## config.mk

```make
export PLATFORM = asap7
export DESIGN_NAME = pc_stack_n
export DESIGN_NICKNAME = d
export VERILOG_FILES = /design/src/rtl/pc_stack_n.sv
export SDC_FILE = /design/constraint.sdc
export NUM_CORES = 1
export LEC_CHECK = 0
export BUFFER_PORTS_ARGS = -buffer_cell BUFx4_ASAP7_75t_R
export CAP_MARGIN = 25
export CORE_ASPECT_RATIO = 1.1
export CORE_UTILIZATION = 64
export CORNER = TC
export DETAILED_ROUTE_END_ITERATION = 10
export PLACE_DENSITY = 0.87
export SKIP_LAST_GASP = 1
export SYNTH_ARGS = -nofsm -noshare
export SYNTH_HDL_FRONTEND = slang
export SYNTH_SLANG_ARGS = --single-unit
```

## constraint.sdc

```tcl
# times in ps, capacitances in fF
create_clock -name clock -period 510 [get_ports clock]
set_clock_uncertainty 15 [all_clocks]
set_input_delay 76.5 -clock clock [delete_from_list [all_inputs] [get_ports clock]]
set_output_delay 76.5 -clock clock [all_outputs]
set_load 0.5 [all_outputs]
```

## src/rtl/pc_stack_n.sv

```systemverilog
// Program counter with a circular return-address stack and serial nibble emission.
// All state commits once per machine cycle, on the sub-cycle 7 edge, unless halted.
module pc_stack_n #(
  parameter  int ADDR_NIBBLES = 3,
  parameter  int DEPTH        = 3,
  localparam int AW           = 4 * ADDR_NIBBLES,
  localparam int LW           = $clog2(DEPTH + 1),
  localparam int PW           = (DEPTH > 1) ? $clog2(DEPTH) : 1
) (
  input  logic          clock,
  input  logic          reset,
  input  logic          halt,
  input  logic [2:0]    cycle,
  input  logic [1:0]    control,
  input  logic          load,
  input  logic [AW-1:0] target,
  output logic [AW-1:0] pc,
  output logic          pc_enable,
  output logic [3:0]    pc_word,
  output logic [LW-1:0] level,
  output logic          overflow,
  output logic          underflow
);

  function automatic logic [PW-1:0] ptr_inc(input logic [PW-1:0] p);
    if (p == PW'(DEPTH - 1)) ptr_inc = PW'(0);
    else                     ptr_inc = p + PW'(1);
  endfunction

  function automatic logic [PW-1:0] ptr_dec(input logic [PW-1:0] p);
    if (p == PW'(0)) ptr_dec = PW'(DEPTH - 1);
    else             ptr_dec = p - PW'(1);
  endfunction

  logic [AW-1:0] r_pc;
  logic [AW-1:0] r_stack [DEPTH];
  logic [PW-1:0] r_wp;
  logic [LW-1:0] r_level;
  logic          r_ovf;
  logic          r_unf;

  logic          w_commit;
  logic [PW-1:0] w_top;
  logic [AW-1:0] w_pc_inc;
  logic [AW-1:0] w_pc_nxt;
  logic [PW-1:0] w_wp_nxt;
  logic [LW-1:0] w_level_nxt;
  logic          w_ovf_nxt;
  logic          w_unf_nxt;
  logic          w_push;
  logic          w_en;
  logic [3:0]    w_word;

  assign w_commit = (cycle == 3'd7) && !halt;
  assign w_top    = ptr_dec(r_wp);
  assign w_pc_inc = r_pc + AW'(1);

  // Next-state decode for pc, stack pointer, level and sticky flags
  always_comb begin
    w_pc_nxt    = r_pc;
    w_wp_nxt    = r_wp;
    w_level_nxt = r_level;
    w_ovf_nxt   = r_ovf;
    w_unf_nxt   = r_unf;
    w_push      = 1'b0;
    case (control)
      2'b00: begin
        if (load) w_pc_nxt = target;
        else      w_pc_nxt = r_pc;
      end
      2'b01: begin
        if (load) w_pc_nxt = target;
        else      w_pc_nxt = w_pc_inc;
      end
      2'b10: begin
        // A full stack overwrites its oldest slot, which is exactly where r_wp points.
        w_push   = 1'b1;
        w_pc_nxt = target;
        w_wp_nxt = ptr_inc(r_wp);
        if (r_level == LW'(DEPTH)) w_ovf_nxt   = 1'b1;
        else                       w_level_nxt = r_level + LW'(1);
      end
      2'b11: begin
        if (r_level == LW'(0)) begin
          w_unf_nxt = 1'b1;
          w_pc_nxt  = w_pc_inc;
        end else begin
          w_pc_nxt    = r_stack[w_top];
          w_wp_nxt    = w_top;
          w_level_nxt = r_level - LW'(1);
        end
      end
      default: begin
        w_pc_nxt = r_pc;
      end
    endcase
  end

  // Commit pc, pointer, level and flags at the end of each machine cycle
  always_ff @(posedge clock or posedge reset) begin
    if (reset) begin
      r_pc    <= AW'(0);
      r_wp    <= PW'(0);
      r_level <= LW'(0);
      r_ovf   <= 1'b0;
      r_unf   <= 1'b0;
    end else if (w_commit) begin
      r_pc    <= w_pc_nxt;
      r_wp    <= w_wp_nxt;
      r_level <= w_level_nxt;
      r_ovf   <= w_ovf_nxt;
      r_unf   <= w_unf_nxt;
    end
  end

  // Return-address storage, written only on a committed call
  always_ff @(posedge clock or posedge reset) begin
    if (reset) begin
      for (int i = 0; i < DEPTH; i++) r_stack[i] <= AW'(0);
    end else if (w_commit && w_push) begin
      r_stack[r_wp] <= w_pc_inc;
    end
  end

  // Serial nibble emission straight from the registered pc, low nibble first
  always_comb begin
    w_en   = 1'b0;
    w_word = 4'h0;
    for (int k = 0; k < ADDR_NIBBLES; k++) begin
      if (cycle == 3'(k)) begin
        w_en   = 1'b1;
        w_word = r_pc[4*k +: 4];
      end else begin
        w_en   = w_en;
        w_word = w_word;
      end
    end
  end

  assign pc        = r_pc;
  assign level     = r_level;
  assign overflow  = r_ovf;
  assign underflow = r_unf;
  assign pc_enable = w_en;
  assign pc_word   = w_word;

endmodule

```

==> results of run 1 <==
-- flip-flops by register name, summed over array words and instances, names as in the netlist --
register / cells
r_wp: 2
overflow: 1
underflow: 1
r_stack: 36
pc: 12
level: 2
-- final timing paths --
path                            startpoint           to  depth (start not counted)
min in group asynchronous            reset   r_stack[7]                          2
worst max register to register     r_wp[0]  r_stack[21]                          5
worst max-delay path                pc[10]   pc_word[2]                          5
max in group asynchronous            reset  r_stack[18]                          2
worst min register to register    overflow     overflow                          2
worst min-delay path            target[10]       pc[10]                          3
-- cell usage in the layout, fill, tap and decap left out, types with 6 or more instances in the layout --
master,count
NAND2x1,26
INVx1,41
DFFASRHQNx1,54
TIEHIx1,54
OA211x2,17
AND2x2,16
AND3x1,6
AO21x1,77
NOR2x1,44
OA21x2,16
BUFx4,41
OR3x1,7
AO222x2,6
XNOR2x2,8
-- final cells by class --
cell class | instances | area share (%)
multi-input cells | 251 | 44.0
clock inverters | 2 | 0.333
tie cells | 54 | 4.14
clock buffers | 6 | 0.998
well taps | 68 | 3.48
flip-flops and latches | 54 | 35.9
inverters | 42 | 3.25
repair buffers | 44 | 7.90
-- power breakdown --
group | total (mW) | leakage [nW] | switching (mW) | internal [mW]
combinational | 0.260 | 28.7 | 0.122 | 0.138
clock | 0.0628 | 0.878 | 0.0421 | 0.0206
sequential | 0.205 | 10.1 | 0.0358 | 0.169
total | 0.528 | 39.8 | 0.200 | 0.327
-- routing by layer --
layer  vias up  part of all wire (%)  wire (µm)
M1        1370                     -          -
M2        2007                    34        341
M3         291                    50        494
M4          27                    13        131
M5           0                   2.7         27
M6           0                     0          0
M7           -                     0          0
-- kinds of logic after synthesis --
kind of cell / count (synthesis)
compound gates: 133
xor+xnor: 9
buf+inv: 70
flops: 54
other cells: 1
simple gates: 109
-- stage by stage --
stage | hold slack [ps] | power, mW | cell area (µm²) | cells | util, %
3_3_place_gp | 53.0 | 0.462 | 56.2 | 513 | 73.2
4_1_cts | 38.7 | 0.527 | 57.0 | 521 | 74.2
6_report | 41.3 | 0.528 | 57.0 | 521 | 74.2
2_1_floorplan | 51.4 | 0.427 | 52.2 | 429 | -
3_5_place_dp | 53.6 | 0.467 | 56.2 | 513 | 73.2
5_1_grt | 39.0 | 0.547 | 57.0 | 521 | 74.2
-- tightest hold or removal path, stage by stage --
cell and delay, ps:
BUFx4 22, AO221x1 25, AO21x1 19
==> impl_metrics.env, run 1 <==
export IMPL_status="completed"
export IMPL_final_nets=473
export IMPL_place_gp_congestion=0.574
export IMPL_firstDrtPassIters=4
export IMPL_port_buffers=41
export IMPL_synth_commonest_cells="AO21x1, DFFASRHQNx1, NOR2x1, INVx1, NAND2x1"
export IMPL_post_route_period_util_pct=68.7
export IMPL_m4_usage_pct=2.26
export IMPL_cts_sinks=54
export IMPL_async_flop_share_pct=100
export IMPL_synth_seq_cells=54
export IMPL_groute_usage_overall_pct=10.6
export IMPL_hold_violations=0
export IMPL_pre_cts_ws_ps=133
export IMPL_synth_top_area_share_pct=41.0
export IMPL_cts_inserted_buffers=5
export IMPL_yosysMostFrequentCell="AO21x1"
export IMPL_die_area_um2=117
export IMPL_slew_violations=0
export IMPL_synthCells=376
export IMPL_htreeDepth=2
export IMPL_crit_path_cell_trace="AND2x2 -> AO21x1 -> OAI22x1 -> AND2x2 -> BUFx4"
export IMPL_cts_buffer_depth=2
export IMPL_fmax_mhz=2850
export IMPL_synth_comb_area_leader="compound AO/OA/AOI/OAI gates"
export IMPL_setup_viol=0
export IMPL_arrival_ps=259
export IMPL_slowest_delay_ps=82
export IMPL_hp_class="input port to flip-flop"
export IMPL_ant_nets=0
export IMPL_fin_ws_ps=159
export IMPL_p_leak_nw=39.8
export IMPL_synth_compound_area_share_pct=27.4
export IMPL_cts_hold_fix_buffers=0
export IMPL_synth_cell_types=29
export IMPL_fp_dieW_um=10.4
export IMPL_slowest_stage="DFFASRHQNx1"
export IMPL_ir_drop_v=0.00276
export IMPL_seqCellArea_um2=20.5
export IMPL_fin_setup_tns_ps=0
export IMPL_cts_root_buf="BUFx2"
export IMPL_drt_iter0_markers=127
export IMPL_cts_tree="done"
export IMPL_yosys_top_cells_area="DFFASRHQNx1, AO21x1, NOR2x1, NAND2x1, OA211x2"
export IMPL_ys_warn_count=1
export IMPL_placementRows=34
export IMPL_max_cap_violations=0
export IMPL_required_ps=419
export IMPL_grt_pass1_vias=3332
export IMPL_synth_xor_area_share_pct=2.92
export IMPL_cts_resized=0
export IMPL_busiest_layer="M2"
export IMPL_grt_first_pass_wirelength_mm=1.60
export IMPL_hpwl_um=725
export IMPL_synth_adder_area_share_pct=0
export IMPL_synth_area_um2=49.9
export IMPL_drive_gt1_share_pct=26.3
export IMPL_initial_core_util_pct=65.0
export IMPL_crit_path_end_kind="output port"
export IMPL_yosysSeqAreaShare_pct=41.0
export IMPL_grt_ovfl_total=0
export IMPL_grt_use_m2_pct=25.3
export IMPL_worst_path_most_repeated_cell="AND2x2"
export IMPL_vias=3695
export IMPL_grt_max_degree=55
export IMPL_insertion_delay_ps=62
export IMPL_ys_flop_type="DFFASRHQNx1"
export IMPL_yosys_area_share_simple_pct=19.9
export IMPL_wl_per_cell_um=1.91
export IMPL_max_slew_worst_pin_slew_ps=255
export IMPL_r2r_setup_slack_ps=165
export IMPL_critical_path_class="flip-flop to output port"
export IMPL_worstPathMaxFanout=3
export IMPL_syn_area_per_cell_um2=0.133
export IMPL_core_area_um2=76.8
export IMPL_crit_buf_inv=1
export IMPL_clk_pin_slew_ps=55
export IMPL_postCtsSetupRepairBufs=0
export IMPL_routed_via_density=7.09
export IMPL_multiInputGateArea_um2=25.1
export IMPL_rsz0062_at_grt="false"
export IMPL_drc=0
export IMPL_synth_top_area_cell="DFFASRHQNx1"
export IMPL_io_pins=42
export IMPL_use_m3_pct=21.4
export IMPL_power_density_mw_per_mm2=9260
export IMPL_crit_family="flip-flops"
export IMPL_dieHeight_um=11.3
export IMPL_slew_headroom_pct=20.4
export IMPL_drt_total_wl_um=995
export IMPL_num_antenna_cells=0
export IMPL_syn_to_final_growth_pct=14.2
export IMPL_fin_crit_ps=351
export IMPL_cp_start_kind="flip-flop"
export IMPL_final_fill_count=395
No activity file was read; power rests on OpenSTA's default activity.
==> run 2: changes to the inputs <==
ABC_AREA = 1   (was unset)
CORE_UTILIZATION = 60   (was 64)
PLACE_DENSITY = 0.82   (was 0.87)
clock period = 348 ps   (was 510 ps; I/O delays follow)
==> impl_metrics.env, run 2 <==
export IMPL_top_register="r_stack"
export IMPL_placementRows=36
export IMPL_fin_setup_tns_ps=0
export IMPL_cp_start_kind="flip-flop"
export IMPL_cts_tree="done"
export IMPL_arrival_ps=248
export IMPL_worstHoldStart="target[10]"
export IMPL_critical_path_class="flip-flop to output port"
export IMPL_cts_hold_fix_buffers=2
export IMPL_r2r_setup_slack_ps=53
export IMPL_final_common_cell="INVx1"
export IMPL_num_antenna_cells=0
export IMPL_grt_max_degree=39
export IMPL_firstDrtPassIters=4
export IMPL_vias=3583
export IMPL_fp_dieW_um=11.1
export IMPL_worstPathMaxFanout=6
export IMPL_slew_violations=0
export IMPL_grt_first_pass_wirelength_mm=1.61
export IMPL_synth_seq_cells=54
export IMPL_synth_top_area_cell="DFFASRHQNx1"
export IMPL_power_density_mw_per_mm2=10400
export IMPL_whs_ps=8.15
export IMPL_yosysMostFrequentCell="INVx1"
export IMPL_wl_per_cell_um=1.65
export IMPL_m4_usage_pct=1.63
export IMPL_drt_total_wl_um=964
export IMPL_rr_worst_depth=7
export IMPL_ant_nets=0
export IMPL_insertion_delay_ps=66
export IMPL_routed_via_density=6.15
export IMPL_required_ps=281
export IMPL_place_gp_congestion=0.563
export IMPL_die_area_um2=133
export IMPL_fin_crit_ps=315
export IMPL_hold_path_end="pc[10]"
export IMPL_crit_path_end_kind="output port"
export IMPL_final_fill_count=485
export IMPL_io_pins=42
export IMPL_synth_cell_types=31
export IMPL_grt_use_m2_pct=22.1
export IMPL_synth_top_area_share_pct=37.6
export IMPL_yosysSeqAreaShare_pct=37.6
export IMPL_ir_drop_v=0.00347
export IMPL_busiest_layer="M2"
export IMPL_grt_ovfl_total=0
export IMPL_grt_pass1_vias=3424
export IMPL_drive_gt1_share_pct=19.0
export IMPL_cts_inserted_buffers=5
export IMPL_hp_class="input port to flip-flop"
export IMPL_post_route_period_util_pct=90.6
export IMPL_drc=0
export IMPL_syn_to_final_growth_pct=16.0
export IMPL_synthCells=412
export IMPL_p_leak_nw=43.7
export IMPL_async_flop_share_pct=100
export IMPL_hold_depth=5
export IMPL_use_m3_pct=18.9
export IMPL_cts_sinks=54
export IMPL_dieHeight_um=12.0
export IMPL_hpwl_um=773
export IMPL_final_nets=531
export IMPL_max_cap_violations=0
export IMPL_ys_flop_type="DFFASRHQNx1"
export IMPL_cts_resized=0
export IMPL_setup_viol=0
export IMPL_postCtsSetupRepairBufs=0
export IMPL_most_common_layout_cells="INVx1, NAND2x1, OAI21x1, DFFASRHQNx1, TIEHIx1"
export IMPL_synth_area_um2=54.5
export IMPL_drt_iter0_markers=87
export IMPL_cts_root_buf="BUFx2"
export IMPL_r2r_end="pc[7]"
export IMPL_max_slew_worst_pin_slew_ps=119
export IMPL_stdcell_count=583
export IMPL_htreeDepth=2
export IMPL_pre_cts_ws_ps=52.8
export IMPL_r2r_start="r_wp[1]"
export IMPL_largest_register_ffs=36
export IMPL_synth_commonest_cells="INVx1, NAND2x1, DFFASRHQNx1, OAI21x1, NOR2x1"
export IMPL_dpl_cell_count=572
export IMPL_groute_usage_overall_pct=9.17
export IMPL_slew_headroom_pct=62.9
export IMPL_fin_ws_ps=32.6
export IMPL_initial_core_util_pct=62.2
export IMPL_cts_buffer_depth=2
export IMPL_port_buffers=41
export IMPL_syn_area_per_cell_um2=0.132
export IMPL_ys_warn_count=1
export IMPL_core_area_um2=87.7
export IMPL_clk_pin_slew_ps=57
export IMPL_fmax_mhz=3170
export IMPL_hold_violations=0
export IMPL_status="completed"
export IMPL_rsz0062_at_grt="false"
export IMPL_yosys_top_cells_area="DFFASRHQNx1, OAI21x1, NAND2x1, NOR2x1, INVx1"
[run 2: cell types whose count changed after synthesis, moves of 7 or more]
cell and delta:
AOI22x1 +16, OAI21x1 +53, OA211x2 -17, INVx1 +32
AO21x1 -68, NAND2x1 +39, OA21x2 -14, AOI21x1 +22
BUFx2 -15, NAND3x1 +9, XNOR2x2 -7
[run 2: worst max-delay path, cell delays in order, from the launching register on]
cell and delay, ps:
DFFASRHQNx1 94, OR4x1 49, AOI22x1 16, BUFx4 27
[run 2: final cells by class]
class                   instances  area [µm²]  share of cell area (%)
well taps                      72        2.10                    3.32
clock inverters                 3       0.350                   0.553
clock buffers                   5       0.365                   0.576
multi-input cells             263        28.6                    45.2
tie cells                      54        2.36                    3.73
inverters                      79        3.56                    5.62
repair buffers                 53        5.48                    8.67
flip-flops and latches         54        20.5                    32.4
[run 2: kinds of logic after synthesis]
family,count (synthesis),synth area share (%)
compound gates,108,23.6
flops,54,37.6
other cells,1,0.0802
buf+inv,94,9.98
simple gates,148,26.7
xor+xnor,7,2.06
[run 2: through the flow]
step                cell area [µm²]  power, mW  utilization (%)
floorplan                      56.8      0.509                -
global placement               62.3      0.570             71.1
detailed placement             62.3      0.575             71.1
CTS                            63.2      0.660             72.1
global route                   63.2      0.684             72.2
finish                         63.2      0.659             72.2
[run 2: power breakdown]
part,internal (mW),switching (mW)
combinational,0.126,0.207
clock,0.0216,0.0679
sequential,0.201,0.0355
total,0.348,0.311
[run 2: how the worst max path moves through the flow]
| stage | from | cells after the start | endpoint |
|---|---|---|---|
| 2_1_floorplan | r_wp[0] | 6 | r_stack[0] |
| 3_5_place_dp | cycle[1] | 8 | r_stack[29] |
| 6_report | pc[6] | 3 | pc_word[2] |
| 3_3_place_gp | cycle[1] | 8 | r_stack[29] |
| 4_1_cts | pc[6] | 3 | pc_word[2] |
| 5_1_grt | pc[6] | 3 | pc_word[2] |
[run 2: layer usage]
layer,up-vias,wire (µm)
M1,1431,-
M2,1936,357
M3,190,490
M4,26,93
M5,0,22
M6,0,0
M7,-,0
